### src/rtl/sequence_playback_ctrl.sv
// rtl/sequence_playback_ctrl.sv - Pattern-table playback controller on a valid/ready stream.
// Plays table[0..len] for a set number of passes (0 = endless) with pause and abort.
module sequence_playback_ctrl #(
  parameter int DW    = 3,
  parameter int DEPTH = 8,
  parameter int RPT_W = 4
) (
  input  logic             clk,
  input  logic             rst,
  input  logic             cfg_we,
  input  logic [2:0]       cfg_addr,
  input  logic [DW-1:0]    cfg_data,
  input  logic [2:0]       cfg_len,
  input  logic [RPT_W-1:0] cfg_rpt,
  input  logic             start,
  input  logic             stop,
  input  logic             pause,
  input  logic             dout_ready,
  output logic [DW-1:0]    dout,
  output logic             dout_valid,
  output logic             busy,
  output logic             done,
  output logic             cfg_err
);

  typedef enum logic [1:0] {IDLE, RUN, PAUSE, DONE} state_t;

  state_t           state, state_d;
  logic [DW-1:0]    tbl [DEPTH];
  logic [2:0]       idx, idx_d, idx_inc, len_q, len_d;
  logic [RPT_W-1:0] pass_cnt, pass_d, rpt_q, rpt_d;
  logic [DW-1:0]    dout_q, dout_d;
  logic             cfg_err_q;
  logic             xfer, tbl_wr, last_beat, final_pass;

  function automatic logic [DW-1:0] default_entry(input int i);
    case (i)
      0:       default_entry = DW'(1);
      1:       default_entry = DW'(6);
      2:       default_entry = DW'(5);
      3:       default_entry = DW'(7);
      4:       default_entry = DW'(3);
      5:       default_entry = DW'(2);
      6:       default_entry = DW'(4);
      default: default_entry = DW'(0);
    endcase
  endfunction

  assign xfer       = (state == RUN) && dout_ready;
  assign tbl_wr     = cfg_we && (state == IDLE || state == DONE);
  assign last_beat  = (idx == len_q);
  assign final_pass = (rpt_q != '0) && (pass_cnt == rpt_q - RPT_W'(1));
  assign idx_inc    = idx + 3'd1;

  always_comb begin
    state_d = state;
    idx_d   = idx;
    pass_d  = pass_cnt;
    len_d   = len_q;
    rpt_d   = rpt_q;
    dout_d  = dout_q;
    case (state)
      IDLE: begin
        if (start && !stop) begin
          state_d = RUN;
          len_d   = cfg_len;
          rpt_d   = cfg_rpt;
          idx_d   = '0;
          pass_d  = '0;
          // A same-cycle write to entry 0 must be seen by the first beat.
          dout_d  = (tbl_wr && cfg_addr == 3'd0) ? cfg_data : tbl[0];
        end
      end
      RUN: begin
        if (stop) begin
          state_d = IDLE;
          idx_d   = '0;
        end else if (xfer) begin
          if (!last_beat) begin
            idx_d  = idx_inc;
            dout_d = tbl[idx_inc];
            if (pause) state_d = PAUSE;
          end else if (final_pass) begin
            state_d = DONE;
          end else begin
            idx_d  = '0;
            dout_d = tbl[0];
            if (rpt_q != '0) pass_d = pass_cnt + RPT_W'(1);
            if (pause) state_d = PAUSE;
          end
        end
      end
      PAUSE: begin
        if (stop) begin
          state_d = IDLE;
          idx_d   = '0;
        end else if (!pause) begin
          state_d = RUN;
        end
      end
      default: begin
        state_d = IDLE;
        idx_d   = '0;
      end
    endcase
  end

  always_ff @(posedge clk or posedge rst) begin
    if (rst) begin
      state     <= IDLE;
      idx       <= '0;
      pass_cnt  <= '0;
      len_q     <= '0;
      rpt_q     <= '0;
      dout_q    <= '0;
      cfg_err_q <= 1'b0;
      for (int i = 0; i < DEPTH; i++) tbl[i] <= default_entry(i);
    end else begin
      state     <= state_d;
      idx       <= idx_d;
      pass_cnt  <= pass_d;
      len_q     <= len_d;
      rpt_q     <= rpt_d;
      dout_q    <= dout_d;
      cfg_err_q <= cfg_we && !tbl_wr;
      if (tbl_wr) tbl[cfg_addr] <= cfg_data;
    end
  end

  assign dout       = dout_q;
  assign dout_valid = (state == RUN);
  assign busy       = (state == RUN) || (state == PAUSE);
  assign done       = (state == DONE);
  assign cfg_err    = cfg_err_q;

endmodule

### config.mk
export PLATFORM = ihp-sg13g2
export DESIGN_NAME = sequence_playback_ctrl
export DESIGN_NICKNAME = d
export VERILOG_FILES = /design/src/rtl/sequence_playback_ctrl.sv
export SDC_FILE = /design/constraint.sdc
export NUM_CORES = 1
export LEC_CHECK = 0
export BUFFER_PORTS_ARGS = -buffer_cell sg13g2_buf_2
export CORE_ASPECT_RATIO = 0.75
export CORE_MARGIN = 22
export CORE_UTILIZATION = 50
export DETAILED_ROUTE_END_ITERATION = 8
export GPL_TIMING_DRIVEN = 0
export PLACE_DENSITY_LB_ADDON = 0.2
export SLEW_MARGIN = 20
export SYNTH_ARGS = -nofsm -noshare
export SYNTH_HDL_FRONTEND = slang
export SYNTH_SLANG_ARGS = --single-unit
export TNS_END_PERCENT = 10
### constraint.sdc
create_clock -name clk -period 2.4 [get_ports clk]
set_input_delay 0 -clock clk [delete_from_list [all_inputs] [get_ports clk]]
set_output_delay 0 -clock clk [all_outputs]
set_load 0.01 [all_outputs]
# ---- Yosys cells after proc, flatten, opt, wreduce, memory -nomap -nowiden
# Index checks and enable logic that the tools add are counted.
dict set report totals {
  ff_bits 44
  elab_cells 95
}
dict set report op_classes {
  addsub 3
  order_cmp 3
  eq_ne 16
  muxes 36
  n_bitwise 2
  n_reduce_logical 20
}
# op n
set op_table {}
lappend op_table {{2-to-1 mux 3 bit} 15}
lappend op_table {{bitwise mux 24 bit} 1}
lappend op_table {{2-to-1 mux 4 bit} 6}
lappend op_table {{2-to-1 mux 2 bit} 8}
lappend op_table {{binary-select mux 3 bit (select 3 bit)} 1}
lappend op_table {{demux 3 bit (select 3 bit)} 1}
lappend op_table {{one-hot mux 3 bit (3 select lines)} 1}
lappend op_table {{greater-or-equal comparator 4 bit (second input constant)} 2}
lappend op_table {{!= test 2 x 1 -> 1 bit (second input constant)} 4}
lappend op_table {{NOT 3 -> 4 bit} 2}
lappend op_table {{one-hot mux 4 bit (2 select lines)} 1}
lappend op_table {{logical AND 1 bit} 7}
lappend op_table {{AND reduction 7 bit} 1}
lappend op_table {{!= test 2 bit (second input constant)} 3}
lappend op_table {{!= test 3 bit (second input constant)} 2}
lappend op_table {{one-hot mux 2 bit (3 select lines)} 1}
lappend op_table {{one-hot mux 3 bit (2 select lines)} 1}
lappend op_table {{AND reduction 5 bit} 1}
lappend op_table {{adder 4 x 1 -> 4 bit (second input constant)} 1}
lappend op_table {{== test 2 bit (second input constant)} 2}
lappend op_table {{== test 4 bit} 1}
lappend op_table {{< comparator 4 x 1 -> 1 bit (second input constant)} 1}
lappend op_table {{!= test 4 bit (second input constant)} 1}
lappend op_table {{AND reduction 4 bit} 1}
lappend op_table {{other kinds (13)} 15}

# ---- Logic depth before layout (Yosys ltp)
# Gate-level depths: netlist of the first run.
dict set report logic_depth {
  word_depth 9
  depth_mapped 8
  mapped_depth_nobuf 6
}

# ---- Worst setup path after synthesis of the first run
# Ideal clock, no wire load.
dict set report synth_timing {
  path_kind {register to register}
  startpoint {reg state[1]}
  endpoint {reg dout_q[1], in the netlist dout[1]}
  setup_time_ns 0.122
  arrival_time_ns 0.982
  required_ns 2.278
  setup_slack_ns 1.296
  path_stages_with_launch 8
  n_path_buf 1
  period_less_slack_ns 1.104
  cell_sequence {dfrbpq_1 -> buf_8 -> nand2b_2 -> inv_1 -> nand2_1 -> or3_2 -> nand2_1 -> mux2_1}
}
dict set report synth_between {
  elab_cells_between_ends 16
}
# item line_no
set synth_rtl {}
lappend synth_rtl {{from (decl)} 28} ;# state_t state, state_d;
lappend synth_rtl {{from (signal assigned)} 119} ;# state <= state_d;
lappend synth_rtl {{== test 2 x 1 -> 1 bit (*)} --}
lappend synth_rtl {{via dout_valid} 20} ;# output logic dout_valid,
lappend synth_rtl {{logical AND 1 bit} 49} ;# assign xfer = (state == RUN) && dout_ready;
lappend synth_rtl {{!= test 2 x 1 -> 1 bit (no source line)} --}
lappend synth_rtl {{AND reduction 5 bit (no source line)} --}
lappend synth_rtl {{to (signal assigned)} 124} ;# dout_q <= dout_d;
lappend synth_rtl {{to (decl)} 32} ;# logic [DW-1:0] dout_q, dout_d;
# The timed path passes the listed nets; every way through them passes the cells marked *. The select of a mux whose other input is x is not followed.
# A chain may end at the register's enable or synchronous reset.

# ---- Final worst setup path of the first run
dict set report layout_timing {
  startpoint {reg state[0]}
  endpoint {reg tbl[14] in the netlist's numbering}
}
dict set report layout_between {
  elab_chain_len 3
  elab_cells_between_ends 4
}
# item line_no
set layout_lines {}
lappend layout_lines {{== test 2 bit or logical NOT 2 bit (tied branches)} 50} ;# assign tbl_wr = cfg_we && (state == IDLE || state == DONE);
lappend layout_lines {{logical OR 1 bit (*)} 50}
lappend layout_lines {{logical AND 1 bit (*)} 50}
lappend layout_lines {{to (signal, indexed assignment)} 126} ;# if (tbl_wr) tbl[cfg_addr] <= cfg_data;
lappend layout_lines {{to (decl)} 29} ;# logic [DW-1:0] tbl [DEPTH];
# Mark *: on every way between the ends. The rest lies on a longest branch, timed or not.

==> results.cfg, run 1 <==
[critical_path]
cp-start-kind = register
r2r_start = state[0]$_DFFE_PP0P_
critPathMaxFanout = 8
cp-end-kind = register
critical_path.slowest_cell = nand3_1
crit_required_ns = 2.52
path_class = register to register
cp.arrival_ns = 1.61
crit_chain = buf_8 -> buf_1 -> xnor2_1 -> nand3_1 -> nor3_2 -> mux2_1
crit_start = state[0]$_DFFE_PP0P_
critPathMaxStageDelay_ns = 0.27

[clocking]
ctsHoldBuffers = 12
htree_levels = 3
clkTransAtPathRegs_ns = 0.05
clock-root-buffer = buf_4
cts_setup_buffers = 0
cts_tree = done
cts_buffer_depth = 2
clkSinkCount = 44
cts_made_buffers = 9
cts_resized = 0
clk_latency_ns = 0.23

[grt]
grt_start_max_net_pins = 9
grt_pass1_wl_mm = 12.8
grt_use_total = 0.0599
overflow = 0
grt_antenna_before_repair = 0
grt_pass1_vias = 2108

[timing]
skew_ns = 0.00643
finalWorstSetupSlack_ns = 0.911
setup_viol = 0
max-slew-margin-rel = 0.845
hold_violations = 0
fin_tns_setup_ns = 0
slew_violations = 0
fin_crit_ns = 1.49
fanout_violations = 0
grt_setup_unrepaired = no
worst_slew_pin_slew_ns = 0.388
fmax_ghz = 0.672
period_share = 0.620

[synthesis]
synthesis.area_um2 = 4400
syn-num-nets = 263
yosysSeqAreaShare = 0.489
synth.avg_cell_area_um2 = 18.1
post_synth_num_cell_types = 35
synth_warnings = 1
yosys_register_bits = 44
synth_ff_type = dfrbpq_1
syn_inst = 243

[finish]
multiInputGateArea_um2 = 2060
nets = 324
post-route-cell-area_um2 = 5070
drive_gt1_frac = 0.170
syn2layout_area_growth_pct = 15.2
fillCellCount = 442
n_antenna_cell = 0
seqCellArea_um2 = 2160

[power]
pwr-share-comb = 0.318
intPower_uw = 2060
power.total_uw = 2790
pwr-share-seq = 0.570
p_sw_frac = 0.260
p_leak_uw = 0.251
pwr-share-clk = 0.112
power.switching_uw = 724
power_density_nw_per_um2 = 549
ir_worst_vdd_v = 0.00774

[placed_design]
place_ws_ns = 0.901
post_dp_cell_area_um2 = 4730
port_buffers = 26
hpwl_mm = 5.93
place.gp.congestion = 0.509

[floorplanning]
io_pins = 27
core_area_um2 = 8570
num_rows = 21
initial_core_util = 0.514
nWellTaps = 0
die_h_um = 125
die_area_um2 = 19100
fp.dieW_um = 152

[route]
drt_iter0_drc = 77
viasPerCell = 6.15
vias = 1883
routedWlPerCell_um = 25.6
drc = 0
drtAntennaViolNets = 0
totalWireLength_mm = 7.82
drt_first_pass_iters = 4

[min_path]
min_path_type = input pin to register
hold_start = stop

[run_status]
status = finished, final reports clean

[run]
max_cap_viol_count = 0
layout make-up:
| type | count | share of cell area |
|---|---|---|
| inverters | 14 | 0.0150 |
| multi-input cells | 177 | 0.405 |
| clock buffers | 9 | 0.0257 |
| flip-flops and latches | 44 | 0.425 |
| clock inverters | 4 | 0.00429 |
| repair buffers | 50 | 0.102 |
| plain buffers | 8 | 0.0229 |
metrics by stage:
| stage | hold WS [ns] | cells | util |
|---|---|---|---|
| 5_1_grt | 0.0741 | 306 | 0.592 |
| 2_1_floorplan | 0.0813 | 243 | - |
| 3_5_place_dp | 0.178 | 281 | 0.551 |
| 4_1_cts | 0.0679 | 306 | 0.592 |
| 3_3_place_gp | 0.175 | 269 | 0.541 |
| 6_report | 0.0841 | 306 | 0.592 |
placed cells by master, fill, tap and decap left out, types with 12 or more instances in the layout:
cell and n:
buf_2 27, nand2_1 22, inv_1 18, dfrbpq_1 44, dlygate4sd3_1 12, a21oi_1 13
mux2_1 27, buf_1 15, o21ai_1 21
routing by layer:
| metal | track usage | wire, um | up-vias |
|---|---|---|---|
| Metal5 | 0 | 0 | - |
| Metal4 | 0 | 14 | 0 |
| Metal3 | 0.112 | 4080 | 4 |
| Metal2 | 0.128 | 3720 | 866 |
| Metal1 | - | - | 1013 |
power groups by stage:
| stage | Sequential [uW] | Clock, uW | Combinational, uW |
|---|---|---|---|
| 6_report | 1590 | 312 | 886 |
| 5_1_grt | 1620 | 349 | 981 |
| 4_1_cts | 1590 | 322 | 890 |
| 3_5_place_dp | 1600 | 0 | 874 |
| 3_3_place_gp | 1600 | 0 | 840 |
| 2_1_floorplan | 1560 | 0 | 674 |
cells in the mapped netlist (all sizes together), types with 2 or more instances:
cell type	n	area, um2
inv	14	76.2
nand3	10	90.7
dfrbpq	44	2160
nand2b	11	105
xnor2	2	29.0
nor3	11	122
nand2	23	171
nor4	5	65.3
a21oi	13	118
mux2	29	530
a221oi	3	43.5
a21o	5	63.5
o21ai	21	191
or2	4	36.3
buf	8	116
and2	4	36.3
nor2b	9	81.6
or3	3	41.7
mux4	3	114
or4	2	29.0
nor2	12	94.3
xor2	4	58.1
kinds of logic (layout without fill, tap and decap cells):
| logic type | count (synthesis) | after routing | synth area share |
|---|---|---|---|
| AOI/OAI and AO/OA | 43 | 43 | 0.0968 |
| buffers and inverters | 22 | 85 | 0.0437 |
| muxes | 32 | 32 | 0.146 |
| DFF | 44 | 44 | 0.489 |
| xor gates and xnor gates | 6 | 6 | 0.0198 |
| and+or+nand+nor | 96 | 96 | 0.204 |
state kept, by name (all words and copies together) (netlist names):
register	cells
cfg_err	1
rpt_q	4
state	2
dout	3
tbl	24
len_q	3
pass_cnt	4
idx	3
critical path: cells and delay by family (launching register included):
family        cells  cell delay [ns]
simple gates      2             0.51
buf+inv           2             0.22
xor+xnor          1             0.22
flops             1             0.19
mux               1             0.22
final timing paths:
path                                        end  slack [ns]  depth (start not counted)
setup / recovery            tbl[14]$_DFFE_PP1P_        0.91                          6
hold / removal             state[0]$_DFFE_PP0P_        0.08                          4
setup reg to reg            tbl[14]$_DFFE_PP1P_        0.91                          6
hold reg to reg             tbl[10]$_DFFE_PP1P_        0.29                          2
max in group asynchronous   dout[0]$_DFFE_PP0P_        1.73                          5
min in group asynchronous  rpt_q[2]$_DFFE_PP0P_        0.16                          3
No activity file was read; power rests on OpenSTA's default activity.
==> inputs of run 2 (changes only) <==
- clock period: 2.4 -> 1.4 ns (I/O delays scaled with it)
==> results.cfg, run 2 (synthesized netlist as in run 1, its figures left out) <==
[timing]
skew_ns = 0.00594
fin_crit_ns = 1.40
fanout_violations = 0
grt_setup_unrepaired = yes
period_share = 0.997
worst_slew_pin_slew_ns = 0.364
hold_violations = 0
setup_viol = 0
max-slew-margin-rel = 0.855
slew_violations = 0
fmax_ghz = 0.717

[finish]
largest_reg_flops = 24
drive_gt1_frac = 0.188
largestRegisters = tbl: 24 flops, pass_cnt: 4 flops, rpt_q: 4 flops
fillCellCount = 443
post-route-cell-area_um2 = 5120
nets = 326
final_cell_mix = dfrbpq_1 (44), buf_2 (29), mux2_1 (27)
final_util = 0.597
syn2layout_area_growth_pct = 16.2
n_antenna_cell = 0
layout_commonest_cell = dfrbpq_1
regMostFlops = tbl

[min_path]
min_path_type = input pin to register
hold_path_end = state[0]$_DFFE_PP0P_
worstHoldPathCells = 4
hold_start = stop

[critical_path]
rr_worst_depth = 6
cp-end-kind = register
cp.arrival_ns = 1.51
cp-start-kind = register
critPathMaxFanout = 8
reg2reg_slack_ns = 0.005
crit_start = idx[2]$_DFFE_PP0P_
r2r_start = idx[2]$_DFFE_PP0P_
crit_required_ns = 1.51
rr_endpoint = dout[1]$_DFFE_PP0P_
path_class = register to register

[clocking]
clk_latency_ns = 0.23
cts_made_buffers = 9
clkSinkCount = 44
cts_tree = done
clock-root-buffer = buf_4
cts_buffer_depth = 2
htree_levels = 3
clkTransAtPathRegs_ns = 0.05

[floorplanning]
die_h_um = 125
io_pins = 27
core_area_um2 = 8570
initial_core_util = 0.514
die_area_um2 = 19100
num_rows = 21
fp.dieW_um = 152
nWellTaps = 0

[run]
max_cap_viol_count = 0

[power]
p_leak_uw = 0.248
power.total_uw = 4800
ir_worst_vdd_v = 0.0133
power_density_nw_per_um2 = 939

[placed_design]
place.gp.congestion = 0.509
hpwl_mm = 5.93
post_dp_cell_area_um2 = 4730
port_buffers = 26

[route]
totalWireLength_mm = 7.86
drt_iter0_drc = 61
drt_first_pass_iters = 4
drc = 0
vias = 1895
drtAntennaViolNets = 0
viasPerCell = 6.15
routedWlPerCell_um = 25.5

[grt]
overflow = 0
grt_pass1_wl_mm = 12.9
grt_pass1_vias = 2123
grt_start_max_net_pins = 9
grt_use_total = 0.0602
grt_antenna_before_repair = 0

[run_status]
status = finished, final reports clean
[run 2: what timing repair did]
item                                    4_1_cts  5_1_grt
gates resized for setup                       2        3
setup buffers                                 1        1
endpoints found under the setup margin       24       17
hold buffers                                 12        0
endpoints found under the hold margin        18        0
pin swaps                                     4        1
[run 2: final cells by class]
class	count	area (um2)	area share
sequential	44	2160	0.421
inverter	14	78.0	0.0152
timing repair buffer	52	559	0.109
buffer	8	116	0.0227
clock inverter	4	21.8	0.00426
clock buffer	9	131	0.0255
multi-input combinational	177	2060	0.402
[run 2: stage by stage]
stage | setup TNS (ns) | hold slack (ns) | std cells | setup slack (ns)
after floorplan | 0 | 0.0813 | 243 | 0.296
after global placement | 0 | 0.175 | 269 | 0.0140
after detailed placement | -0.767 | 0.178 | 281 | -0.0986
after CTS | -0.0368 | 0.0679 | 307 | -0.0368
after global routing | -0.647 | 0.0739 | 308 | -0.110
final | 0 | 0.0862 | 308 | 0.00457
[run 2: metal layers]
layer   track usage  vias up  wire, um
Metal1            -     1016         -
Metal2        0.130      875      3780
Metal3        0.113        4      4070
Metal4            0        0        11
Metal5            0        -         0
[run 2: how the worst max path moves through the flow]
stage,endpoint,slack (ns),depth (start not counted)
final,dout[1]$_DFFE_PP0P_,0.005,6
after CTS,dout[1]$_DFFE_PP0P_,-0.04,6
after detailed placement,tbl[12]$_DFFE_PP1P_,-0.1,6
after global routing,dout[1]$_DFFE_PP0P_,-0.11,6
after floorplan,dout[1]$_DFFE_PP0P_,0.30,7
after global placement,dout[1]$_DFFE_PP0P_,0.01,2
[run 2: where the power goes]
group	internal [uW]	switching [uW]
logic	833	712
registers	2480	246
clock network	245	290
total	3550	1250
[run 2: critical path: stages, from the launching register on]
cell	delay, ns
dfrbpq_1	0.20
buf_1	0.11
buf_1	0.18
xor2_1	0.27
mux4_1	0.19
a221oi_1	0.18
mux2_1	0.14
